[config.mk]
export PLATFORM = ihp-sg13g2
export DESIGN_NAME = kim_mem_access_ctrl
export DESIGN_NICKNAME = d
export VERILOG_FILES = /design/src/rtl/kim_mem_access_ctrl.sv
export SDC_FILE = /design/constraint.sdc
export NUM_CORES = 1
export LEC_CHECK = 0
export ABC_AREA = 1
export BUFFER_PORTS_ARGS = -buffer_cell sg13g2_buf_2
export CAP_MARGIN = 40
export CELL_PAD_IN_SITES_DETAIL_PLACEMENT = 1
export CELL_PAD_IN_SITES_GLOBAL_PLACEMENT = 1
export CORE_MARGIN = 20
export CORE_UTILIZATION = 43
export DETAILED_ROUTE_END_ITERATION = 7
export GPL_ROUTABILITY_DRIVEN = 1
export GPL_TIMING_DRIVEN = 1
export PLACE_DENSITY_LB_ADDON = 0.1
export SKIP_CTS_REPAIR_TIMING = 1
export SLEW_MARGIN = 5
export SYNTH_ARGS = -nofsm -noshare
export SYNTH_HDL_FRONTEND = slang
export SYNTH_SLANG_ARGS = --single-unit
[constraint.sdc]
create_clock -name clk -period 5.22 [get_ports clk]
set_clock_uncertainty 0.2 [all_clocks]
set_input_delay 0.522 -clock clk [delete_from_list [all_inputs] [get_ports clk]]
set_output_delay 0.522 -clock clk [all_outputs]
set_load 0.01 [all_outputs]
[src/rtl/kim_mem_access_ctrl.sv]
// MEM-stage data-memory access controller: turns an EX/MEM load/store into a
// req/ack transaction, stalling the pipeline until ack or timeout.
module kim_mem_access_ctrl #(
  parameter int DATA_WIDTH     = 32,
  parameter int ADDR_WIDTH     = 32,
  parameter int TIMEOUT_CYCLES = 15
) (
  input  logic                  clk,
  input  logic                  rstn,
  input  logic                  MemtoReg_reg,
  input  logic                  MemWrite_reg,
  input  logic [ADDR_WIDTH-1:0] alu_result_reg,
  input  logic [DATA_WIDTH-1:0] w_data_to_mem_reg,
  output logic                  mem_req,
  output logic                  mem_we,
  output logic [ADDR_WIDTH-1:0] mem_addr,
  output logic [DATA_WIDTH-1:0] mem_wdata,
  input  logic                  mem_ack,
  input  logic [DATA_WIDTH-1:0] mem_rdata,
  output logic                  pipe_stall,
  output logic [DATA_WIDTH-1:0] load_data,
  output logic                  load_valid,
  output logic                  bus_err,
  output logic [15:0]           stall_cnt
);

  typedef enum logic [1:0] {IDLE, WAIT, DONE} state_t;

  localparam logic [7:0] WAIT_LAST = 8'(TIMEOUT_CYCLES - 1);

  state_t     state_reg, state_next;
  logic [7:0] wait_cnt_reg;
  logic       access;
  logic       timeout_hit;
  logic       start;
  logic       finish_ack;
  logic       finish_to;

  assign access      = MemtoReg_reg | MemWrite_reg;
  assign timeout_hit = (wait_cnt_reg == WAIT_LAST);
  // mem_we is held after the transaction, so it still tags the access in DONE
  assign load_valid  = (state_reg == DONE) & ~mem_we;

  always_ff @(posedge clk or negedge rstn) begin
    if (!rstn) state_reg <= IDLE;
    else       state_reg <= state_next;
  end

  always_comb begin
    state_next = state_reg;
    pipe_stall = 1'b0;
    start      = 1'b0;
    finish_ack = 1'b0;
    finish_to  = 1'b0;
    case (state_reg)
      IDLE: begin
        if (access) begin
          pipe_stall = 1'b1;
          start      = 1'b1;
          state_next = WAIT;
        end
      end
      WAIT: begin
        pipe_stall = 1'b1;
        if (mem_ack) begin
          finish_ack = 1'b1;
          state_next = DONE;
        end else if (timeout_hit) begin
          finish_to  = 1'b1;
          state_next = DONE;
        end
      end
      DONE:    state_next = IDLE;
      default: state_next = IDLE;
    endcase
  end

  always_ff @(posedge clk or negedge rstn) begin
    if (!rstn) begin
      mem_req      <= 1'b0;
      mem_we       <= 1'b0;
      mem_addr     <= '0;
      mem_wdata    <= '0;
      load_data    <= '0;
      bus_err      <= 1'b0;
      wait_cnt_reg <= '0;
    end else begin
      if (start) begin
        mem_req      <= 1'b1;
        mem_we       <= MemWrite_reg;
        mem_addr     <= alu_result_reg;
        mem_wdata    <= w_data_to_mem_reg;
        wait_cnt_reg <= '0;
        // simultaneous read+write runs as a store but is flagged
        if (MemtoReg_reg && MemWrite_reg) bus_err <= 1'b1;
      end
      if (finish_ack) begin
        mem_req <= 1'b0;
        if (!mem_we) load_data <= mem_rdata;
      end
      if (finish_to) begin
        mem_req <= 1'b0;
        bus_err <= 1'b1;
        if (!mem_we) load_data <= '0;
      end
      if (state_reg == WAIT && !mem_ack && !timeout_hit)
        wait_cnt_reg <= wait_cnt_reg + 8'd1;
    end
  end

  always_ff @(posedge clk or negedge rstn) begin
    if (!rstn)
      stall_cnt <= '0;
    else if (pipe_stall && stall_cnt != 16'hFFFF)
      stall_cnt <= stall_cnt + 16'd1;
  end

endmodule

# Word-level counts from Yosys, hierarchy flattened
# Index checks and enable logic that the tools add are counted.
# Widths: inputs -> output; s select.
classes:
  n_mux: 24
  bitwise: 3
  n_eq_ne: 6
  add_sub_neg: 2
  n_reduce_logical: 13
op_table:
  columns: ["cell", "n"]
  rows:
  - ["$mux 32", 4]
  - ["$add 16x1->16 const B", 1]
  - ["$mux 8", 2]
  - ["$ne 16x16->1 const B", 1]
  - ["$mux 1", 13]
  - ["$add 8x1->8 const B", 1]
  - ["$eq 8x4->1 const B", 1]
  - ["$mux 2", 3]
  - ["$reduce_bool 2->1", 3]
  - ["$logic_and 1x1->1", 4]
  - ["$pmux 2 s2", 1]
  - ["$reduce_and 2->1", 2]
  - ["$ne 3x3->1 const B", 1]
  - ["$reduce_bool 3->1", 1]
  - ["$eq 2x1->1 const B", 1]
  - ["$eq 2x2->1 const B", 1]
  - ["$logic_not 1->1", 2]
  - ["$logic_not 2->1", 1]
  - ["$ne 2x2->1 const B", 1]
  - ["$pmux 1 s2", 1]
  - ["$and 1x1->1", 1]
  - ["$not 1->1", 1]
  - ["$or 1x1->1", 1]
totals:
  reg_bits: 125
  in_bits: 101

# Depth between registers and ports, before layout
# Gate-level depths: netlist of the first run.
logic_depth:
  depth_word: 6
  mapped_depth: 11
  mapped_depth_nobuf: 11

# Worst setup path before layout of the first run
# Ideal clock, no wire load.
synth_timing:
  path_type: "register -> register"
  start: "register stall_cnt[0]"
  end: "register stall_cnt[9]"
  n_path_buf: 2
  synth_period_minus_slack_ns: 1.855
  setup_slack_ns: 3.365
  t_required_ns: 4.900
  arrival_ns: 1.535
  stages_incl_launch_ff: 12
  path_cell_list: "dfrbpq_1 > nand2_2 > nor3_2 > nand4_1 > nor3_2 > nand4_1 > nor3_2 > nand3_1 > buf_4 > buf_8 > nand3_1 > nand2_1"
synth_between:
  elab_chain_len: 2
synth_lines:
  columns: ["element", "line", "text"]
  rows:
  - ["start, declared", "24", "output logic [15:0] stall_cnt"]
  - ["start signal, assigned", "115", "stall_cnt <= stall_cnt + 16'd1;"]
  - ["branches (longest 2 deep; another with $add 16x1->16)", null, null]
# Parallel ways; which one is timed is not known.
# A chain may end at the register's enable or synchronous reset.

# Worst setup path in the final report of the first run
# Same ends and word-level chain as after synthesis.

==> impl_metrics.toml, run 1 <==
[routing]
totalWireLength_mm = 22.8
vias_per_cell = 5.50
detail_route.first_pass.iterations = 4
drcViolationCount = 0
routedWlPerCell_um = 30.7
drtIter0Drc = 147
routed-via-count = 4087
final_antenna_net_count = 0

[hold_path]
hp-start = "load_data[9]"
hold_path_end = "load_data[9]"
hold_depth = 2
holdCritPathClass = "flip-flop to flip-flop"

[logic_synthesis]
synth_comb_area_leader = "multiplexers"
synth_area_per_cell_um2 = 20.9
ys.flop_type = "dfrbpq_1"
ys_seq_area_frac = 0.648
yosysUniqueCellTypes = 24
yosysMostFrequentCell = "dfrbpq_1"
synth_area_um2 = 9450
synthTopCellsByArea = "dfrbpq_1, mux2_1, nand2_1"
synth_top_area_frac = 0.648
synth_xor_area_frac = 0.0123
synth_mux_area_frac = 0.123
synth-seq-cells = 125
syn-num-nets = 553
yosysWarnings = 1
synth-compound-area-share = 0.0486
yosys.area.top_type = "dfrbpq_1"
syn_inst = 452
synth_commonest_cells = "dfrbpq_1, mux2_1, nand2_1"
yosys.area_share.simple = 0.115

[job]
cap_violations = 0

[final_layout]
fin_cells = 743
nFillCells = 1288
fin_area_um2 = 13000
synthToLayoutAreaGrowth_pct = 38.1
drive_gt1_frac = 0.367
reg_top3 = "load_data: 32 flops, mem_addr: 32 flops, mem_wdata: 32 flops"
fin_nets = 843
antennaDiodeCount = 0

[power_and_ir_drop]
power_uw = 4260
leakage_uw = 0.555
pwr_density_cell_nw_per_um2 = 327
peakVddDrop_mv = 2.38

[timing]
finalHoldViolations = 0
fin_crit_ns = 2.31
finalSetupTns_ns = 0
max_freq_mhz = 432
setup_viol = 0
tightestPinTransition_ns = 0.335
drv_slew = 0
drv_fanout = 1
post-route-worst-setup-slack_ns = 2.91
slew_headroom = 0.866
grt_setup_unrepaired = "no"
period_share = 0.443

[placement]
pre_cts_ws_ns = 2.91
place_congestion = 0.605
place_inst = 691
hpwl_mm = 17.9
placed_cell_area_um2 = 11500
io_buffers = 217

[grt]
grt_pass1_vias = 4574
antenna_found_initial = 0
grt_max_degree = 17
grt_overflow = 0
grt_pass1_wl_mm = 34.4
grt_usage = 0.0868

[floorplan]
core_um2 = 21200
die_x_um = 188
design.die.area_um2 = 35400
tapCellCount = 0
io_pins = 218
start_util = 0.445
num_rows = 38
die_h_um = 188

[critical_path]
cp.required_ns = 5.26
critPathKind = "flip-flop to flip-flop"
crit_fanout = 8
cp-start-kind = "flip-flop"
reg2reg_depth = 10
cp.arrival_ns = 2.35
regToRegSetupSlack_ns = 2.91
critPathCaptureType = "flip-flop"
r2r_end = "stall_cnt[9]"
r2r-start = "stall_cnt[0]"

[clock_network]
clk_pin_slew_ns = 0.02
cts_root_buf = "buf_8"
cts_sinks = 125
clk_path_buf_depth = 3
cts.htree.levels = 5
clock_latency_ns = 0.36
cts_buffers = 49
cts_tree = "built"

[outcome]
failed_checks = "max-fanout violations"
status = "complete, but fails checks"
-- report_power, final --
part	switching, uW	internal [uW]
sequential	150	1870
clock	355	908
combinational	481	501
total	985	3280
-- routing by layer --
layer | track usage | routed length, um | vias up
Metal5 | 0 | 0 | -
Metal4 | 0 | 153 | 0
Metal3 | 0.129 | 9590 | 30
Metal2 | 0.230 | 13100 | 1877
Metal1 | - | - | 2180
-- layout make-up --
class	instances	area (um^2)	share of cell area
clock inverter	3	16.3	0.00125
clock buffer	49	1500	0.115
multi-input combinational	252	2830	0.217
inverter	55	305	0.0234
timing repair buffer	259	2270	0.174
sequential	125	6120	0.469
-- cell families after synthesis --
| group | after synthesis |
|---|---|
| simple gates | 130 |
| flops | 125 |
| buf+inv | 75 |
| mux | 64 |
| compound gates | 50 |
| xor+xnor | 8 |
-- worst max-delay path by stage --
| stage | to | startpoint |
|---|---|---|
| 2_1_floorplan | stall_cnt[9] | stall_cnt[0] |
| 3_3_place_gp | stall_cnt[4] | stall_cnt[0] |
| 3_5_place_dp | stall_cnt[9] | stall_cnt[0] |
| 4_1_cts | stall_cnt[9] | stall_cnt[0] |
| 5_1_grt | stall_cnt[4] | stall_cnt[0] |
| 6_report | stall_cnt[9] | stall_cnt[0] |
-- cells in the final DEF, fill, tap and decap left out, drive strengths merged --
cell type    n
mux2        64
dfrbpq     125
nor4         1
nor2b        7
o21ai       42
xor2         3
xnor2        5
a21oi        7
nor3         6
nand4        2
and3         1
nand2       57
inv         58
nor2        15
nand2b       2
nand3       39
buf        308
a221oi       1
-- critical path, cell delays in order, from the launching register on --
cell and delay (ns):
dfrbpq_1 0.23, nand2_2 0.10, nor3_2 0.16, nand4_1 0.25, nor3_2 0.20, nand4_1 0.28
nor3_2 0.15, nand3_1 0.27, buf_1 0.21, nand3_1 0.07, nand2_1 0.06
-- metrics by stage --
step / hold WS (ns) / utilization
after floorplan: 0.0714 / -
after global placement: 0.0778 / 0.543
after detailed placement: 0.0811 / 0.543
after CTS: 0.0895 / 0.614
after global routing: 0.105 / 0.614
final: 0.0876 / 0.614
Note: power is estimated with default switching activity, not from simulation.
==> inputs of run 2 (changes only) <==
Settings changed: CORE_UTILIZATION 43 to 39.
Clock period 5.22 ns to 2.4 ns, I/O delays scaled along.
==> run 2 against run 1 <==
The run still ends with max-fanout violations unresolved. Non-clock buffer count up 107. Critical path depth up 2. Count of clock-buffer cells in the layout unchanged. Die area up 8.0%. Register-to-register slack worse by 2.7 ns. Core utilization up 1.5 points. Flip-flop and latch count unchanged. Largest cell class unchanged. Highest routed layer unchanged.
==> impl_metrics.toml, run 2 (synthesis results as in run 1) <==
[clock_network]
cts_tree = "built"
cts.htree.levels = 5
clock_latency_ns = 0.36
cts_sinks = 125
cts_root_buf = "buf_8"
clk_path_buf_depth = 3
clk_pin_slew_ns = 0.02
cts_buffers = 49

[placement]
pre_cts_ws_ns = 0.213
place_congestion = 0.609
io_buffers = 217
hpwl_mm = 18.1

[timing]
drv_slew = 0
post-route-worst-setup-slack_ns = 0.220
drv_fanout = 1
finalHoldViolations = 0
slew_headroom = 0.894
period_share = 0.908
timing.hold.ws_ns = 0.0149
tightestPinTransition_ns = 0.265
max_freq_mhz = 459
setup_viol = 0
grt_setup_unrepaired = "no"
fin_crit_ns = 2.18
finalSetupTns_ns = 0

[power_and_ir_drop]
clockPowerShare = 0.291
pwr_density_cell_nw_per_um2 = 644
p_int_uw = 7250
peakVddDrop_mv = 21.5
power.switching_uw = 2250
leakage_uw = 0.606
switching_share = 0.237
power_uw = 9500
p_comb_frac = 0.246
seqPwrFrac = 0.464

[grt]
antenna_found_initial = 0
grt_usage = 0.0794
grt_pass1_wl_mm = 34.3
grt_pass1_vias = 4746
grt_overflow = 0
grt_max_degree = 17

[critical_path]
cp.arrival_ns = 2.22
cp.required_ns = 2.44
critPathCaptureType = "flip-flop"
r2r-start = "stall_cnt[0]"
critPathLaunch = "stall_cnt[0]"
cp-start-kind = "flip-flop"
crit_fanout = 8
critPathKind = "flip-flop to flip-flop"

[final_layout]
final_common_cell = "buf_2"
antennaDiodeCount = 0
drive_gt1_frac = 0.326
synthToLayoutAreaGrowth_pct = 56.2
fin_nets = 950
reg_top3 = "load_data: 32 flops, mem_addr: 32 flops, mem_wdata: 32 flops"
nFillCells = 1389
final_cell_mix = "buf_2, dfrbpq_1, dlygate4sd3_1"

[floorplan]
num_rows = 40
io_pins = 218
design.die.area_um2 = 38300
die_h_um = 196
die_x_um = 196
start_util = 0.403
core_um2 = 23400
tapCellCount = 0

[hold_path]
hp-start = "mem_ack"
holdCritPathClass = "input pin to flip-flop"

[routing]
drtIter0Drc = 179
totalWireLength_mm = 26.5
detail_route.first_pass.iterations = 4
routed-via-count = 4590
drcViolationCount = 0
routedWlPerCell_um = 31.1
final_antenna_net_count = 0
vias_per_cell = 5.40

[job]
cap_violations = 0

[outcome]
status = "complete, but fails checks"
failed_checks = "max-fanout violations"
-- run 2: cell types whose count changed in the layout (fill, tap and decap cells not counted), sizes merged --
cell | previous run | this run
dlygate4sd3 | 0 | 102
buf | 308 | 313
-- run 2: path summary, 6_finish.rpt --
check / end / slack, ns / depth (start not counted)
min in group asynchronous: mem_wdata[10] / 0.06 / 2
setup / recovery: stall_cnt[5] / 0.22 / 12
hold reg to reg: load_data[18] / 0.09 / 2
max in group asynchronous: mem_wdata[3] / 1.40 / 4
setup reg to reg: stall_cnt[5] / 0.22 / 12
hold / removal: wait_cnt_reg[4] / 0.01 / 6
-- run 2: critical path, stage by stage (launching register included) --
cell      delay [ns]
dfrbpq_1        0.23
nand2_2         0.10
nor3_2          0.18
nand4_1         0.15
buf_2           0.12
nor3_2          0.15
nand4_1         0.26
nor2_2          0.10
nand3_1         0.14
nand2_2         0.13
buf_2           0.15
nand3_1         0.10
nand2_1         0.05
-- run 2: metrics by stage --
| step | area, um^2 | instances | util |
|---|---|---|---|
| after floorplan | 9450 | 452 | - |
| after global placement | 11500 | 693 | 0.493 |
| after detailed placement | 11500 | 693 | 0.493 |
| after CTS | 13100 | 745 | 0.558 |
| after global routing | 14800 | 850 | 0.630 |
| final | 14800 | 850 | 0.630 |
-- run 2: power by group through the flow --
stage / Sequential, uW / Clock [uW] / Combinational [uW]
2_1_floorplan: 4510 / 0 / 983
3_3_place_gp: 4390 / 0 / 2140
3_5_place_dp: 4400 / 0 / 2190
4_1_cts: 4400 / 2780 / 2180
5_1_grt: 4480 / 2890 / 2550
6_report: 4400 / 2760 / 2340
-- run 2: cell type report --
cell class,instances,area [um^2],area share
Sequential cell,125,6120,0.415
Timing Repair Buffer,366,3980,0.270
Multi-Input combinational cell,252,2830,0.192
Clock buffer,49,1500,0.102
Inverter,55,305,0.0207
Clock inverter,3,16.3,0.00111
-- run 2: layer usage --
layer,vias to the layer above,track usage,routed length (um)
Metal5,-,0,0
Metal1,2391,-,-
Metal4,0,0,221
Metal3,33,0.118,9940
Metal2,2166,0.211,16300
==> inputs of run 3 (changes only) <==
Settings changed: PLACE_DENSITY set to 0.8, PLACE_DENSITY_LB_ADDON 0.1 to unset.
==> run 3 against run 2 <==
The flow still finishes with violations (max-fanout violations). Die area unchanged. Clock power about the same. Register-to-register slack worse by 0.07 ns. Routed wire length increased by 11%. Core utilization fell by 0.062 points. Maximum frequency decreased by 3.0%. Setup slack got worse by 0.068 ns. Critical path depth is 1 lower. First-iteration DRC count increased by 4.5%. Hold slack got worse by 0.011 ns.
==> impl_metrics.toml, run 3 (synthesis results as in run 1) <==
[critical_path]
cp.required_ns = 2.44
cp_slowest_cell = "nand4_1"
r2r_end = "stall_cnt[8]"
cp_slowest_stage_delay_ns = 0.26
critPathCaptureType = "flip-flop"
crit_family = "simple AND/OR/NAND/NOR gates"
cp.arrival_ns = 2.29
crit_fanout = 8
regToRegSetupSlack_ns = 0.15
crit_chain = "nand2_2 -> nor3_2 -> nand4_1 -> nor3_2 -> nand4_1 -> nor2_2 -> nand3_1 -> nand2_2 -> buf_1 -> nand3_1 -> nand2_1"
cp-start-kind = "flip-flop"
critPathKind = "flip-flop to flip-flop"
critPathBufInv = 1
reg2reg_depth = 11
r2r-start = "stall_cnt[0]"

[power_and_ir_drop]
clockPowerShare = 0.289
peakVddDrop_mv = 8.25
switching_share = 0.244
pwr_density_cell_nw_per_um2 = 649
leakage_uw = 0.601
power.switching_uw = 2340
seqPwrFrac = 0.462
p_int_uw = 7230
p_comb_frac = 0.249

[floorplan]
io_pins = 218
die_x_um = 196
design.die.area_um2 = 38300
core_um2 = 23400
die_h_um = 196
tapCellCount = 0
num_rows = 40
start_util = 0.403

[timing]
tightestPinTransition_ns = 0.320
period_share = 0.937
finalHoldViolations = 0
slew_headroom = 0.872
finalSetupTns_ns = 0
fin_crit_ns = 2.25
drv_fanout = 1
setup_viol = 0
timing.hold.ws_ns = 0.00436
drv_slew = 0
max_freq_mhz = 445

[routing]
drcViolationCount = 0
totalWireLength_mm = 29.3
detail_route.first_pass.iterations = 4
vias_per_cell = 5.74
drtIter0Drc = 187
final_antenna_net_count = 0
routedWlPerCell_um = 34.4
routed-via-count = 4881

[placement]
hpwl_mm = 18.6
io_buffers = 217
place_congestion = 0.619

[grt]
grt_pass1_wl_mm = 35.6
antenna_found_initial = 0
grt_overflow = 0
grt_max_degree = 17
grt_pass1_vias = 4717
grt_usage = 0.0826

[clock_network]
cts.htree.levels = 5
clk_pin_slew_ns = 0.02
cts_buffers = 49
cts_tree = "built"
cts_root_buf = "buf_8"
clock_latency_ns = 0.36
clk_path_buf_depth = 3
cts_sinks = 125

[final_layout]
reg_top3 = "load_data: 32 flops, mem_addr: 32 flops, mem_wdata: 32 flops"
fin_nets = 951
nFillCells = 1396
multi_input_area_um2 = 2830
regArea_um2 = 6120
drive_gt1_frac = 0.323
synthToLayoutAreaGrowth_pct = 56.1
final_cell_mix = "buf_2, dfrbpq_1, dlygate4sd3_1"
final_common_cell = "buf_2"
antennaDiodeCount = 0

[hold_path]
hp-start = "mem_ack"
holdCritPathClass = "input pin to flip-flop"
hold_path_end = "wait_cnt_reg[4]"
hold_depth = 6

[outcome]
failed_checks = "max-fanout violations"
status = "complete, but fails checks"

[job]
cap_violations = 0
## run 3: cell count changes in the layout (fill, tap and decap cells not counted)
cell / delta
buf_2: -2
dlygate4sd3_1: -2
buf_1: +5
## run 3: worst max-delay path by stage
stage | cells past startpoint | from | slack [ns] | endpoint
after floorplan | 11 | stall_cnt[0] | 0.55 | stall_cnt[9]
final | 11 | stall_cnt[0] | 0.15 | stall_cnt[8]
after detailed placement | 11 | stall_cnt[0] | 0.16 | stall_cnt[5]
after global routing | 11 | stall_cnt[0] | -0.03 | stall_cnt[8]
after global placement | 11 | stall_cnt[0] | 0.30 | stall_cnt[2]
after CTS | 11 | stall_cnt[0] | 0.09 | stall_cnt[5]
## run 3: worst min-delay path: stages
cell and delay (ns):
buf_2 0.06, nor3_1 0.05, nand2_1 0.05, nor2_1 0.04, o21ai_1 0.05, o21ai_1 0.04
## run 3: layout make-up
cell class	count	area share
clock buffer	49	0.102
sequential	125	0.415
inverter	55	0.0207
multi-input combinational	252	0.192
timing repair buffer	367	0.269
clock inverter	3	0.00111
## run 3: stage by stage
step	utilization	instances	area (um^2)	setup WS [ns]	total power, uW
CTS	0.558	747	13100	0.0873	9390
detailed placement	0.493	695	11600	0.161	6610
finish	0.629	851	14700	0.152	9570
global placement	0.493	695	11600	0.301	6510
global route	0.629	851	14700	-0.0346	9980
floorplan	-	452	9450	0.545	5490
## run 3: per-layer routing
layer / part of all wire / global-route usage / wire length, um / vias up
Metal5: 0 / 0 / 0 / -
Metal4: 0.019 / 0 / 548 / 0
Metal3: 0.40 / 0.129 / 11600 / 86
Metal2: 0.59 / 0.210 / 17100 / 2397
Metal1: - / - / - / 2398
## run 3: power by group through the flow
stage / logic [uW] / registers (uW) / clock network, uW
floorplan: 983 / 4510 / 0
global placement: 2130 / 4380 / 0
detailed placement: 2210 / 4410 / 0
CTS: 2220 / 4400 / 2770
global route: 2600 / 4490 / 2900
finish: 2380 / 4420 / 2760
